**src/rtl/filter_decim_pkg.sv**
```systemverilog
// filter_decim_pkg: shared widths, limits and sizing helpers for the decimating FIFO stage.
package filter_decim_pkg;
   localparam int DEF_DATA_WIDTH = 8;
   localparam int DEF_DECIM = 2;
   localparam int DEF_FIFO_DEPTH = 8;
   localparam int ACC_W = DEF_DATA_WIDTH + $clog2(DEF_DECIM);
   localparam int SHIFT = $clog2(DEF_DECIM);
   localparam int CNT_W = $clog2(DEF_FIFO_DEPTH + 1);
   localparam logic [7:0] DROP_MAX = 8'hFF;
   function automatic int shift_of(input int decim);
      return $clog2(decim);
   endfunction
   // DECIM=1 still needs a one-bit phase register
   function automatic int phase_w(input int decim);
      return decim > 1 ? $clog2(decim) : 1;
   endfunction
   function automatic int cnt_w(input int depth);
      return $clog2(depth + 1);
   endfunction
endpackage

```
**src/rtl/filter_decim_fifo_if.sv**
```systemverilog
// filter_decim_fifo_if: sample input, control and buffered output handshake of the decimator.
interface filter_decim_fifo_if import filter_decim_pkg::*; #(
   parameter int DATA_WIDTH = DEF_DATA_WIDTH,
   parameter int FIFO_DEPTH = DEF_FIFO_DEPTH
);
   logic signed [DATA_WIDTH-1:0] sample_in;
   logic                         sample_valid;
   logic                         flush;
   logic                         clr_ovf;
   logic signed [DATA_WIDTH-1:0] out_data;
   logic                         out_valid;
   logic                         out_ready;
   logic [cnt_w(FIFO_DEPTH)-1:0] fifo_count;
   logic                         overflow;
   logic [7:0]                   drop_count;
   modport master (
      output sample_in, sample_valid, flush, clr_ovf, out_ready,
      input  out_data, out_valid, fifo_count, overflow, drop_count
   );
   modport slave (
      input  sample_in, sample_valid, flush, clr_ovf, out_ready,
      output out_data, out_valid, fifo_count, overflow, drop_count
   );
endinterface

```
**src/rtl/filter_sync_fifo.sv**
```systemverilog
// filter_sync_fifo: first-word-fall-through FIFO with wrap-bit pointers, sticky overflow
// and a saturating drop counter.
module filter_sync_fifo import filter_decim_pkg::*; #(
   parameter int WIDTH = 8,
   parameter int DEPTH = 8
) (
   input  logic                         clk,
   input  logic                         rst,
   input  logic                         push,
   input  logic [WIDTH-1:0]             push_data,
   input  logic                         pop,
   input  logic                         flush,
   input  logic                         clr_ovf,
   output logic                         full,
   output logic                         empty,
   output logic [$clog2(DEPTH+1)-1:0]   count,
   output logic [WIDTH-1:0]             head_data,
   output logic                         overflow,
   output logic [7:0]                   drop_count
);
   localparam int AW = $clog2(DEPTH);
   logic [AW:0]      r_wr, r_rd;
   logic [WIDTH-1:0] r_mem [DEPTH];
   logic             r_ovf;
   logic [7:0]       r_drops;
   logic             w_pop, w_wr, w_drop;
   assign full       = (r_wr[AW] != r_rd[AW]) && (r_wr[AW-1:0] == r_rd[AW-1:0]);
   assign empty      = r_wr == r_rd;
   assign w_pop      = pop && !empty && !flush;
   // a full FIFO still accepts a push when the head leaves in the same cycle
   assign w_wr       = push && !flush && (!full || w_pop);
   assign w_drop     = push && !flush && full && !w_pop;
   assign count      = r_wr - r_rd;
   assign head_data  = empty ? '0 : r_mem[r_rd[AW-1:0]];
   assign overflow   = r_ovf;
   assign drop_count = r_drops;
   always_ff @(posedge clk or negedge rst) begin
      if (!rst) begin
         r_wr    <= '0;
         r_rd    <= '0;
         r_ovf   <= 1'b0;
         r_drops <= '0;
      end else begin
         if (flush) begin
            r_wr <= '0;
            r_rd <= '0;
         end else begin
            if (w_wr) r_wr <= r_wr + (AW+1)'(1);
            if (w_pop) r_rd <= r_rd + (AW+1)'(1);
         end
         if (w_drop) begin
            r_ovf   <= 1'b1;
            r_drops <= clr_ovf ? 8'd1 : (r_drops == DROP_MAX ? DROP_MAX : r_drops + 8'd1);
         end else if (clr_ovf) begin
            r_ovf   <= 1'b0;
            r_drops <= '0;
         end
      end
   end
   always_ff @(posedge clk) begin
      if (w_wr) r_mem[r_wr[AW-1:0]] <= push_data;
   end
endmodule

```
**src/rtl/filter_decim_fifo.sv**
```systemverilog
// filter_decim_fifo: averages groups of DECIM signed samples (floor division) and
// queues the results for a valid/ready consumer.
module filter_decim_fifo import filter_decim_pkg::*; #(
   parameter int DATA_WIDTH = DEF_DATA_WIDTH,
   parameter int DECIM      = DEF_DECIM,
   parameter int FIFO_DEPTH = DEF_FIFO_DEPTH
) (
   input logic                 clk,
   input logic                 rst,
   filter_decim_fifo_if.slave  bus
);
   localparam int SH  = shift_of(DECIM);
   localparam int A_W = DATA_WIDTH + SH;
   localparam int P_W = phase_w(DECIM);
   logic signed [A_W-1:0]  r_acc, w_sum;
   logic [P_W-1:0]         r_ph;
   logic [DATA_WIDTH-1:0]  w_res;
   logic                   w_last, w_push, w_empty;
   assign w_last = r_ph == P_W'(DECIM - 1);
   assign w_sum  = r_acc + A_W'(bus.sample_in);
   assign w_res  = DATA_WIDTH'(w_sum >>> SH);
   assign w_push = bus.sample_valid && w_last && !bus.flush;
   always_ff @(posedge clk or negedge rst) begin
      if (!rst) begin
         r_acc <= '0;
         r_ph  <= '0;
      end else if (bus.flush) begin
         r_acc <= '0;
         r_ph  <= '0;
      end else if (bus.sample_valid) begin
         r_acc <= w_last ? '0 : w_sum;
         r_ph  <= w_last ? '0 : r_ph + P_W'(1);
      end
   end
   filter_sync_fifo #(.WIDTH(DATA_WIDTH), .DEPTH(FIFO_DEPTH)) u_fifo (
      .clk        (clk),
      .rst        (rst),
      .push       (w_push),
      .push_data  (w_res),
      .pop        (bus.out_ready),
      .flush      (bus.flush),
      .clr_ovf    (bus.clr_ovf),
      .full       (),
      .empty      (w_empty),
      .count      (bus.fifo_count),
      .head_data  (bus.out_data),
      .overflow   (bus.overflow),
      .drop_count (bus.drop_count)
   );
   assign bus.out_valid = !w_empty;
endmodule

```
**src/flat_wrapper.sv**
```systemverilog
// flat-port wrapper written by rule: the top's interface ports become plain ports
module filter_decim_fifo_flat import filter_decim_pkg::*;
#(
   parameter int DATA_WIDTH = DEF_DATA_WIDTH,
   parameter int DECIM      = DEF_DECIM,
   parameter int FIFO_DEPTH = DEF_FIFO_DEPTH
)
  (clk, rst, bus_sample_in, bus_sample_valid, bus_flush, bus_clr_ovf, bus_out_ready, bus_out_data, bus_out_valid, bus_fifo_count, bus_overflow, bus_drop_count);
  filter_decim_fifo_if #(.DATA_WIDTH(DATA_WIDTH), .FIFO_DEPTH(FIFO_DEPTH)) bus_i ();
  input logic clk;
  input logic rst;
  input wire logic [$bits(bus_i.sample_in)-1:0] bus_sample_in;
  input wire logic [$bits(bus_i.sample_valid)-1:0] bus_sample_valid;
  input wire logic [$bits(bus_i.flush)-1:0] bus_flush;
  input wire logic [$bits(bus_i.clr_ovf)-1:0] bus_clr_ovf;
  input wire logic [$bits(bus_i.out_ready)-1:0] bus_out_ready;
  output wire logic [$bits(bus_i.out_data)-1:0] bus_out_data;
  output wire logic [$bits(bus_i.out_valid)-1:0] bus_out_valid;
  output wire logic [$bits(bus_i.fifo_count)-1:0] bus_fifo_count;
  output wire logic [$bits(bus_i.overflow)-1:0] bus_overflow;
  output wire logic [$bits(bus_i.drop_count)-1:0] bus_drop_count;
  assign bus_i.sample_in = bus_sample_in;
  assign bus_i.sample_valid = bus_sample_valid;
  assign bus_i.flush = bus_flush;
  assign bus_i.clr_ovf = bus_clr_ovf;
  assign bus_i.out_ready = bus_out_ready;
  assign bus_out_data = bus_i.out_data;
  assign bus_out_valid = bus_i.out_valid;
  assign bus_fifo_count = bus_i.fifo_count;
  assign bus_overflow = bus_i.overflow;
  assign bus_drop_count = bus_i.drop_count;
  filter_decim_fifo #(.DATA_WIDTH(DATA_WIDTH), .DECIM(DECIM), .FIFO_DEPTH(FIFO_DEPTH)) u_core (.clk(clk), .rst(rst), .bus(bus_i));
endmodule
```
**config.mk**
```make
export PLATFORM = asap7
export DESIGN_NAME = filter_decim_fifo_flat
export DESIGN_NICKNAME = d
export VERILOG_FILES = /design/src/rtl/filter_decim_pkg.sv /design/src/rtl/filter_decim_fifo_if.sv /design/src/rtl/filter_sync_fifo.sv /design/src/rtl/filter_decim_fifo.sv /design/src/flat_wrapper.sv
export SDC_FILE = /design/constraint.sdc
export NUM_CORES = 1
export LEC_CHECK = 0
export BUFFER_PORTS_ARGS = -buffer_cell BUFx2_ASAP7_75t_R
export CAP_MARGIN = 40
export CORE_UTILIZATION = 55
export CORNER = BC
export CTS_BUF_LIST = BUFx4_ASAP7_75t_R BUFx8_ASAP7_75t_R BUFx16f_ASAP7_75t_R
export DETAILED_ROUTE_END_ITERATION = 10
export GPL_ROUTABILITY_DRIVEN = 0
export GPL_TIMING_DRIVEN = 0
export PLACE_DENSITY = 0.78
export SETUP_SLACK_MARGIN = 15.0
export SLEW_MARGIN = 20
export SYNTH_ARGS = -nofsm -noshare
export SYNTH_HDL_FRONTEND = slang
export SYNTH_SLANG_ARGS = --single-unit
```
**constraint.sdc**
```tcl
# times in ps, capacitances in fF
create_clock -name clk -period 244 [get_ports clk]
set_input_delay 0 -clock clk [delete_from_list [all_inputs] [get_ports clk]]
set_output_delay 0 -clock clk [all_outputs]
set_load 1 [all_outputs]
```
==> results of run 1 <==
-- cell type report --
cell class / instances / area, um2 / share of cell area (%)
clock inverter: 3 / 0.277 / 0.327
sequential: 91 / 28.9 / 34.1
clock buffer: 13 / 1.84 / 2.17
timing repair buffer: 83 / 6.66 / 7.86
inverter: 67 / 2.97 / 3.51
buffer: 30 / 3.46 / 4.08
tap: 82 / 2.39 / 2.82
multi-input combinational: 349 / 37.1 / 43.8
tie: 27 / 1.18 / 1.39
-- flip-flops by register name, summed over array words and instances, names as in the netlist --
| register | count |
|---|---|
| u_core.r_acc | 9 |
| u_core.r_ph | 1 |
| u_core.u_fifo.r_mem | 64 |
| u_core.u_fifo.r_rd | 4 |
| u_core.u_fifo.overflow | 1 |
| u_core.u_fifo.drop_count | 8 |
| u_core.u_fifo.r_wr | 4 |
-- synth_stat cells (6+ instances only) --
cell	count
OAI21x1	8
MAJx2	6
XNOR2x2	13
DFFHQNx1	64
XOR2x2	10
BUFx2	23
NOR2x1	17
OR3x1	14
INVx1	67
AND3x1	9
AO32x1	8
AO21x1	35
OA211x2	42
DFFASRHQNx1	27
NAND2x1	82
AND2x2	14
OA21x2	68
-- layer usage --
metal | up-vias | part of all wire [%] | GRT usage (%)
M7 | - | 0 | 0
M6 | 0 | 0 | 0
M5 | 0 | 3.7 | 3.78
M4 | 53 | 8.9 | 2.01
M3 | 310 | 52 | 21.2
M2 | 2849 | 36 | 23.8
M1 | 2001 | - | -
-- per-stage QoR --
step / setup slack, ps / power (W) / hold slack, ps / utilization, % / area [um2]
2_1_floorplan: 8.44 / 0.000856 / -16.9 / - / 72.9
3_3_place_gp: -0.228 / 0.000915 / 10.3 / 62.3 / 77.9
3_5_place_dp: -3.09 / 0.000919 / 11.5 / 62.3 / 77.9
4_1_cts: 9.60 / 0.00132 / 2.03 / 66.5 / 83.1
5_1_grt: 2.14 / 0.00135 / 3.51 / 67.9 / 84.8
6_report: 6.25 / 0.00132 / 5.99 / 67.9 / 84.8
-- kinds of logic after synthesis --
family / count (synthesis) / share of synthesized area [%]
buffers and inverters: 97 / 7.53
other: 1 / 0.0617
and+or+nand+nor: 152 / 19.9
adders and majority gates: 9 / 1.97
AOI/OAI and AO/OA: 165 / 24.6
xor gates and xnor gates: 23 / 5.20
DFF: 91 / 40.8
-- report_power, final --
group	internal (W)	switching, W	total [W]
combinational	0.000175	0.000164	0.000339
clock	0.000198	0.000204	0.000402
sequential	0.000553	0.0000215	0.000574
-- worst paths after layout --
check	to	from	cells past startpoint
setup / recovery	u_core.u_fifo.drop_count[2]$_DFFE_PN0P_	u_core.u_fifo.r_rd[0]$_DFFE_PN0P_	8
max in group asynchronous	u_core.r_ph$_DFFE_PN0P_	rst	5
min in group asynchronous	u_core.u_fifo.drop_count[4]$_DFFE_PN0P_	rst	5
hold / removal	u_core.u_fifo.overflow$_DFFE_PN0P_	bus_clr_ovf	6
hold reg to reg	u_core.u_fifo.r_mem[3][3]$_DFFE_PP_	u_core.u_fifo.r_mem[3][3]$_DFFE_PP_	2
setup reg to reg	u_core.u_fifo.drop_count[2]$_DFFE_PN0P_	u_core.u_fifo.r_rd[0]$_DFFE_PN0P_	8
-- placed cells by master, fill, tap and decap left out, types with 2 or more instances in the layout --
cell | Yosys | final
XOR2x2 | 10 | 10
OR3x1 | 14 | 14
BUFx3 | 5 | 34
TIEHIx1 | 1 | 27
OAI21x1 | 8 | 8
BUFx6f | 2 | 14
DFFHQNx1 | 64 | 64
NAND2x2 | 1 | 5
OR5x1 | 2 | 2
BUFx4 | 0 | 10
OA211x2 | 42 | 42
OA21x2 | 68 | 68
OR2x2 | 3 | 3
XNOR2x2 | 13 | 13
NOR2x1 | 17 | 17
FAx1 | 3 | 3
AO32x1 | 8 | 8
INVx1 | 67 | 65
NAND3x2 | 2 | 4
BUFx4f | 0 | 4
OR4x1 | 5 | 5
MAJx2 | 6 | 6
AND3x1 | 9 | 9
AND2x2 | 14 | 14
BUFx16f | 0 | 2
BUFx2 | 23 | 60
INVx2 | 0 | 2
DFFASRHQNx1 | 27 | 27
NAND2x1 | 82 | 78
AO21x1 | 35 | 35
-- what timing repair did --
item	CTS	global route
resized for setup	16	10
hold buffers	16	0
endpoints found under the hold margin	50	0
pin swaps	3	9
endpoints found under the setup margin	76	59
setup buffers	16	16
-- worst max-delay path: cells and delay by family (launching register included) --
family                 cells  cell delay [ps]
XOR/XNOR                   1               23
buffers and inverters      2               36
AND/OR/NAND/NOR            3               82
AO/OA/AOI/OAI              2               46
flip-flops                 1               45
==> results.cfg, run 1 <==
[status]
outcome = completed

[detailed_routing]
drc = 0
firstDrtPassIters = 4
drt_iter0_markers = 161
routed_wl_um = 1490
antenna_left = 0
via_per_inst = 7.00
wl_m3_um = 768
routed-wl-m4_um = 133
drt-m2-wl_um = 532
vias = 5213
wl_per_cell_um = 2.00

[grt]
gr-total-overflow = 0
grt_pass1_vias = 4655
grt_start_max_net_pins = 28
grtUsageTotal_pct = 10.4
grt_pass1_wl_um = 2340

[setup_path]
critPathLaunchType = flip-flop
arrival_ps = 284
slowest_stage = DFFASRHQNx1
worstPathCellList = BUFx6f > XOR2x2 > OR3x1 > OR5x1 > BUFx6f > AO21x2 > OR3x1 > OA211x2
cp_max_fo = 7
required_ps = 290
ff2ff_setup_slack_ps = 6
cp_slowest_stage_delay_ps = 45
endpoint_kind = flip-flop
path_class = reg -> reg

[pwr]
power_density_nw_per_um2 = 15500
p_leak_nw = 60.8
ir_worst_vdd_mv = 7.50

[synthesis]
synth-main-ff-cell = DFFHQNx1
ys_types = 31
syn-cell-area_um2 = 70.9
synthCells = 538
yosysTopAreaCell = DFFHQNx1
async_flop_share_pct = 29.7
synthTopCellsByArea = DFFHQNx1, DFFASRHQNx1, NAND2x1, OA21x2, OA211x2
avgSynthCellArea_um2 = 0.132
synth_warnings = 1
synth.yosys.seq_area_share_pct = 40.8
yosysTopAreaCellShare_pct = 26.3
ys_ff_latch = 91

[floorplanning]
die_x_um = 13.4
start_util_pct = 56.7
fp-row-count = 41
die_h_um = 13.4
coreArea_um2 = 125
pin_count = 36
die-area_um2 = 178

[timing]
finClkSkew_ps = 3.90
rsz0062_at_grt = true
fin_tns_setup_ps = 0
fmax_mhz = 4210
slew_viol_final = 0
period_share_pct = 97.4
relSlewSlack_pct = 69.3
tightest_slew_ps = 98.1
setup_viol = 0
final-hold-violation-count = 0
fin_crit_ps = 238

[placed_design]
dp_hpwl_um = 1030
io_buffers = 35
place_inst = 681

[clock_network]
cts.clk_slew.worst_paths_ps = 21
clockBufferDepth = 2
cts_tree = done
cts_inserted_buffers = 9
clock_sinks = 91
cts-htree-levels = 3
cts-root-buf = BUFx4
clkLatencyLatePin_ps = 50

[layout]
final_cell_count_no_fill = 745
nNetsFinal = 675
area_growth_pct = 19.6
drive_gt1_share_pct = 45.1
antenna_cells = 0
nFillCells = 596

[worst_hold_path]
hp-class = in -> reg

[run]
maxCapViolCount = 0
No activity file was read; power rests on OpenSTA's default activity.
==> run 2: changes to the inputs <==
CELL_PAD_IN_SITES_DETAIL_PLACEMENT = 1   (was unset)
CELL_PAD_IN_SITES_GLOBAL_PLACEMENT = 1   (was unset)
CORE_UTILIZATION = 44   (was 55)
PLACE_DENSITY = unset   (was 0.78)
PLACE_DENSITY_LB_ADDON = 0.1   (was unset)
==> run 2 against run 1 <==
  * Via count shrank 1.3%
  * Final cell count grew 1.5%
  * Flip-flop and latch count is the same
  * Combinational power grew 4%
  * Die area grew 21%
  * Sequential share of layout area shrank 0.099 points
  * Global-route usage shrank 1.1 points
  * Final area grew 0.29%
  * Total power shrank 3.2%
  * Sequential power is essentially flat
  * Count of clock-buffer cells in the layout shrank 1
  * Non-clock buffer count grew 1
  * Highest routed layer unchanged
==> results.cfg, run 2 (same netlist as run 1, synthesis figures left out) <==
[status]
outcome = completed

[placed_design]
dp_hpwl_um = 1090
place_inst = 691
io_buffers = 35

[grt]
grtUsagem2_pct = 22.0
grt_pass1_wl_um = 2470
busiest_layer = M2
gr-total-overflow = 0
grtUsageTotal_pct = 9.26
grtUsagem3_pct = 18.4
grt_start_max_net_pins = 28
grt_pass1_vias = 4875
use_m4_pct = 1.90

[floorplanning]
die-area_um2 = 216
fp-row-count = 46
die_h_um = 14.7
start_util_pct = 45.2
pin_count = 36
die_x_um = 14.7
coreArea_um2 = 157

[clock_network]
cts.clk_slew.worst_paths_ps = 21
cts-root-buf = BUFx4
clock_sinks = 91
clockBufferDepth = 2
cts_inserted_buffers = 9
cts-htree-levels = 3
clkLatencyLatePin_ps = 49
cts_tree = done

[pwr]
power_density_nw_per_um2 = 15000
ir_worst_vdd_mv = 4.20
p_leak_nw = 60.7

[timing]
fin_tns_setup_ps = 0
setup_viol = 0
rsz0062_at_grt = true
period_share_pct = 98.5
tightest_slew_ps = 100
fmax_mhz = 4160
finClkSkew_ps = 3.15
relSlewSlack_pct = 68.7
slew_viol_final = 0
final-hold-violation-count = 0
fin_crit_ps = 240

[layout]
nNetsFinal = 676
final_cell_count_no_fill = 756
area_growth_pct = 20.0
antenna_cells = 0
nFillCells = 1123
final_cell_mix = NAND2x1, OA21x2, INVx1
drive_gt1_share_pct = 45.2
largest_reg_flops = 64
layout_commonest_cell = NAND2x1

[setup_path]
required_ps = 290
path_class = reg -> reg
cp_max_fo = 6
cp_top_family = simple AND/OR/NAND/NOR gates
cp_slowest_stage_delay_ps = 45
endpoint_kind = flip-flop
path_buf_inv = 2
critPathLaunchType = flip-flop
arrival_ps = 286
worstPathCellList = BUFx6f > XOR2x2 > OR3x1 > OR5x1 > BUFx6f > AO21x2 > OR3x1 > OA211x2
slowest_stage = DFFASRHQNx1

[detailed_routing]
wl_m3_um = 765
wl_per_cell_um = 2.11
via_per_inst = 6.81
routed-wl-m4_um = 98
drt_iter0_markers = 79
firstDrtPassIters = 4
drc = 0
drt-m2-wl_um = 694
antenna_left = 0
vias = 5147
routed_wl_um = 1600

[worst_hold_path]
hp-class = in -> reg

[run]
maxCapViolCount = 0
run 2: final cells by class:
| cell class | count | area [um2] | area share, % |
|---|---|---|---|
| multi-input cells | 349 | 37.2 | 43.7 |
| flip-flops and latches | 91 | 28.9 | 34.0 |
| repair buffers | 84 | 6.82 | 8.02 |
| plain buffers | 30 | 3.54 | 4.17 |
| inverters | 67 | 3.02 | 3.55 |
| well taps | 92 | 2.68 | 3.16 |
| clock buffers | 12 | 1.44 | 1.70 |
| tie cells | 27 | 1.18 | 1.39 |
| clock inverters | 4 | 0.277 | 0.326 |
run 2: where the power goes:
group / total, W / internal, W / leakage (nW) / switching [W]
Clock: 0.000349 / 0.000151 / 1.32 / 0.000198
Sequential: 0.000575 / 0.000553 / 11.2 / 0.0000214
Combinational: 0.000351 / 0.000181 / 48.2 / 0.000170
Total: 0.00127 / 0.000885 / 60.7 / 0.000389
run 2: path summary, 6_finish.rpt:
check,start,to,depth (start not counted),slack [ps]
worst max-delay path,u_core.u_fifo.r_rd[0]$_DFFE_PN0P_,u_core.u_fifo.drop_count[2]$_DFFE_PN0P_,8,4
worst min register to register,u_core.u_fifo.overflow$_DFFE_PN0P_,u_core.u_fifo.overflow$_DFFE_PN0P_,1,39
worst max register to register,u_core.u_fifo.r_rd[0]$_DFFE_PN0P_,u_core.u_fifo.drop_count[2]$_DFFE_PN0P_,8,4
max in group asynchronous,rst,u_core.u_fifo.r_rd[2]$_DFFE_PN0P_,5,210
min in group asynchronous,rst,u_core.u_fifo.drop_count[3]$_DFFE_PN0P_,5,7
worst min-delay path,bus_clr_ovf,u_core.u_fifo.overflow$_DFFE_PN0P_,6,3
run 2: repair_timing:
item                                    4_1_cts  5_1_grt
endpoints found under the setup margin       79       52
hold buffers                                 16        0
endpoints found under the hold margin        50        0
setup buffers                                17       15
pin swaps                                    12       14
gates cloned                                  1        0
gates resized for setup                      14       26
run 2: routing by layer:
metal	share of wire, %	up-vias
M5	2.3	0
M1	-	2003
M7	0	-
M3	48	186
M2	43	2930
M6	0	0
M4	6.1	28
run 2: per-stage QoR:
step                power [W]  utilization (%)  instance area (um2)  hold WS, ps  setup WS, ps
CTS                   0.00127             52.8                 82.9        0.318          6.28
floorplan            0.000856                -                 72.9        -16.9          8.44
detailed placement   0.000924             49.8                 78.2         11.1         -3.90
finish                0.00127             54.2                 85.0         3.12          3.67
global route          0.00131             54.2                 85.0         1.24        -0.683
global placement     0.000921             49.8                 78.2         11.2         -2.84
run 2: worst reg2reg max path, delay by kind of cell (launching register included):
kind                   cells  stage delay [ps]
XOR/XNOR                   1               24
flip-flops                 1               45
AND/OR/NAND/NOR            3               88
AO/OA/AOI/OAI              2               42
buffers and inverters      2               38
==> run 3: changes to the inputs <==
SYNTH_HIERARCHICAL = 1   (was unset)
SYNTH_MINIMUM_KEEP_SIZE = 0   (was unset)
==> run 3 against run 2 <==
  * The run now ends with negative setup slack unresolved
  * Register-to-register slack got worse by 41 ps
  * Clock power down 1%
  * First-iteration DRC count increased by 85%
  * Critical endpoint is now u_core/u_fifo/r_mem[1][6]$_DFFE_PP_
  * Synthesized area up 8.1%
  * Hold slack better by 1.5 ps
  * Maximum frequency down 14%
  * Largest power group unchanged
  * Clock skew grew 0.76 ps
  * Flip-flop and latch count stayed put
==> results.cfg, run 3 <==
[status]
outcome = finished, violations left
violations = negative setup slack

[timing]
setup_ws_ps = -37.0
slew_viol_final = 0
fin_tns_setup_ps = -665
rsz0062_at_grt = true
relSlewSlack_pct = 67.2
setup_viol = 41
whs_ps = 4.59
tightest_slew_ps = 105
fmax_mhz = 3560
finClkSkew_ps = 3.92
period_share_pct = 115
fin_crit_ps = 281
final-hold-violation-count = 0

[layout]
final_cell_mix = INVx1, BUFx2, DFFHQNx1
drive_gt1_share_pct = 38.1
largest_reg_flops = 64
nNetsFinal = 740
layout_commonest_cell = INVx1
fin_area_um2 = 91.8
antenna_cells = 0
area_growth_pct = 19.9
nFillCells = 1209

[synthesis]
yosysTopAreaCell = DFFHQNx1
synthTopCellsByArea = DFFHQNx1, DFFASRHQNx1, OA211x2, AO21x1, INVx1
async_flop_share_pct = 29.7
synthTopCellsByCount = INVx1, DFFHQNx1, OA211x2
synthCells = 594
synth-main-ff-cell = DFFHQNx1
syn-cell-area_um2 = 76.6
synth_warnings = 34
synth.yosys.seq_area_share_pct = 37.7
ys_ff_latch = 91
yosysTopAreaCellShare_pct = 24.4
ys_types = 47
yosysMostFrequentCell = INVx1
avgSynthCellArea_um2 = 0.129

[clock_network]
cts_tree = done
clock_sinks = 91
cts.clk_slew.worst_paths_ps = 22
cts-root-buf = BUFx4
cts_inserted_buffers = 9
cts-htree-levels = 3
clkLatencyLatePin_ps = 50
clockBufferDepth = 2

[setup_path]
required_ps = 285
arrival_ps = 322
ff2ff_setup_slack_ps = -37
slowest_stage = DFFASRHQNx1
critPathLaunchType = flip-flop
path_class = reg -> reg
endpoint_kind = flip-flop
cp_top_family = adder cells
cp_max_fo = 6
path_buf_inv = 3
worstPathCellList = INVx1 > NAND2x1 > FAx1 > FAx1 > INVx1 > MAJx2 > AO221x2 > NAND3x2 > XNOR2x2 > BUFx6f > AND3x1 > AO21x1
cp_slowest_stage_delay_ps = 47

[pwr]
power_frac_comb_pct = 29.3
power_density_nw_per_um2 = 14100
p_int_w = 0.000892
p_clk_share_pct = 26.6
swShare_pct = 31.1
p_sw_w = 0.000402
ir_worst_vdd_mv = 4.11
sequentialPowerShare_pct = 44.1
p_leak_nw = 62.0

[placed_design]
place_area_um2 = 82.9
dp_slack_ps = -44.6
dp_hpwl_um = 1330
io_buffers = 33

[detailed_routing]
via_per_inst = 7.39
routed-wl-m4_um = 139
drt-m2-wl_um = 794
drc = 0
antenna_left = 0
wl_m3_um = 954
firstDrtPassIters = 4
wl_per_cell_um = 2.34
routed_wl_um = 1930
drt_iter0_markers = 146
vias = 6085

[floorplanning]
coreArea_um2 = 170
pin_count = 36
fp-row-count = 48
die-area_um2 = 231
die_x_um = 15.2
start_util_pct = 45.0
die_h_um = 15.2

[grt]
grt_start_max_net_pins = 28
grtUsageTotal_pct = 10.3
gr-total-overflow = 0
grt_pass1_vias = 5608
grt_pass1_wl_um = 2970

[worst_hold_path]
hp-class = in -> reg

[run]
maxCapViolCount = 0
==> run 3: changes by cell type in the layout (fill, tap and decap cells not counted), moves of 16 or more <==
cell,previous run,this run
OA211x2,42,61
AND3x1,9,34
INVx1,65,81
OA21x2,68,2
NAND2x1,78,38
NOR2x1,17,34
==> run 3: logic make-up (layout without fill, tap and decap cells) <==
group                      count (synthesis)  in the layout  synth area share (%)
adders and majority gates                  9              9                  1.92
xor gates and xnor gates                  18             18                  3.84
and+or+nand+nor                          185            185                  22.6
buffers and inverters                    124            232                  8.76
AOI/OAI and AO/OA                        165            165                  25.1
other                                      2             27                 0.114
DFF                                       91             91                  37.7
==> run 3: power groups by stage <==
stage	Combinational, W	Clock (W)	Sequential [W]
CTS	0.000352	0.000347	0.000571
finish	0.000380	0.000344	0.000571
global route	0.000396	0.000364	0.000572
floorplan	0.000246	0	0.000588
detailed placement	0.000303	0	0.000591
global placement	0.000301	0	0.000590
==> run 3: layer usage <==
metal / vias to the layer above / part of all wire [%] / global-route usage (%)
M1: 2296 / - / -
M2: 3432 / 41 / 24.7
M3: 323 / 49 / 21.0
M4: 34 / 7.2 / 1.87
M5: 0 / 2.2 / 2.52
M6: 0 / 0 / 0
M7: - / 0 / 0
==> run 3: cell type report <==
class	count	area (um2)	area share, %
multi-input cells	377	41.9	45.7
flip-flops and latches	91	28.9	31.5
repair buffers	92	7.57	8.24
inverters	89	4.10	4.46
plain buffers	35	3.67	4.00
well taps	96	2.80	3.05
clock buffers	12	1.37	1.49
tie cells	27	1.18	1.29
clock inverters	4	0.306	0.333
==> run 3: metrics by stage <==
| step | total power, W | instances | utilization, % |
|---|---|---|---|
| floorplan | 0.000834 | 619 | - |
| global placement | 0.000891 | 748 | 48.7 |
| detailed placement | 0.000893 | 748 | 48.7 |
| CTS | 0.00127 | 807 | 52.2 |
| global route | 0.00133 | 823 | 54.0 |
| finish | 0.00129 | 823 | 54.0 |
==> run 3: path summary, 6_finish.rpt <==
kind	endpoint	cells past startpoint	startpoint
max	u_core/u_fifo/r_mem[1][6]$_DFFE_PP_	12	u_core/r_acc[0]$_DFFE_PN0P_
min	u_core/r_acc[4]$_DFFE_PN0P_	4	bus_sample_in[4]
max reg2reg	u_core/u_fifo/r_mem[1][6]$_DFFE_PP_	12	u_core/r_acc[0]$_DFFE_PN0P_
min reg2reg	u_core/u_fifo/r_mem[3][5]$_DFFE_PP_	2	u_core/u_fifo/r_mem[3][5]$_DFFE_PP_
max in group asynchronous	u_core/u_fifo/r_rd[0]$_DFFE_PN0P_	5	rst
min in group asynchronous	u_core/r_acc[3]$_DFFE_PN0P_	5	rst
==> run 3: timing repair <==
action                     4_1_cts  5_1_grt
resized for setup               28       43
hold buffers                    22        2
hold endpoints to repair        50        3
pin swaps                       21       28
setup buffers                   21       11
setup endpoints to repair       70       75
cloned                           0        3
==> run 3: worst reg2reg max path: stages, from the launching register on <==
cell	delay [ps]
DFFASRHQNx1	47
INVx1	12
NAND2x1	14
FAx1	25
FAx1	27
INVx1	11
MAJx2	22
AO221x2	28
NAND3x2	11
XNOR2x2	30
BUFx6f	17
AND3x1	17
AO21x1	12
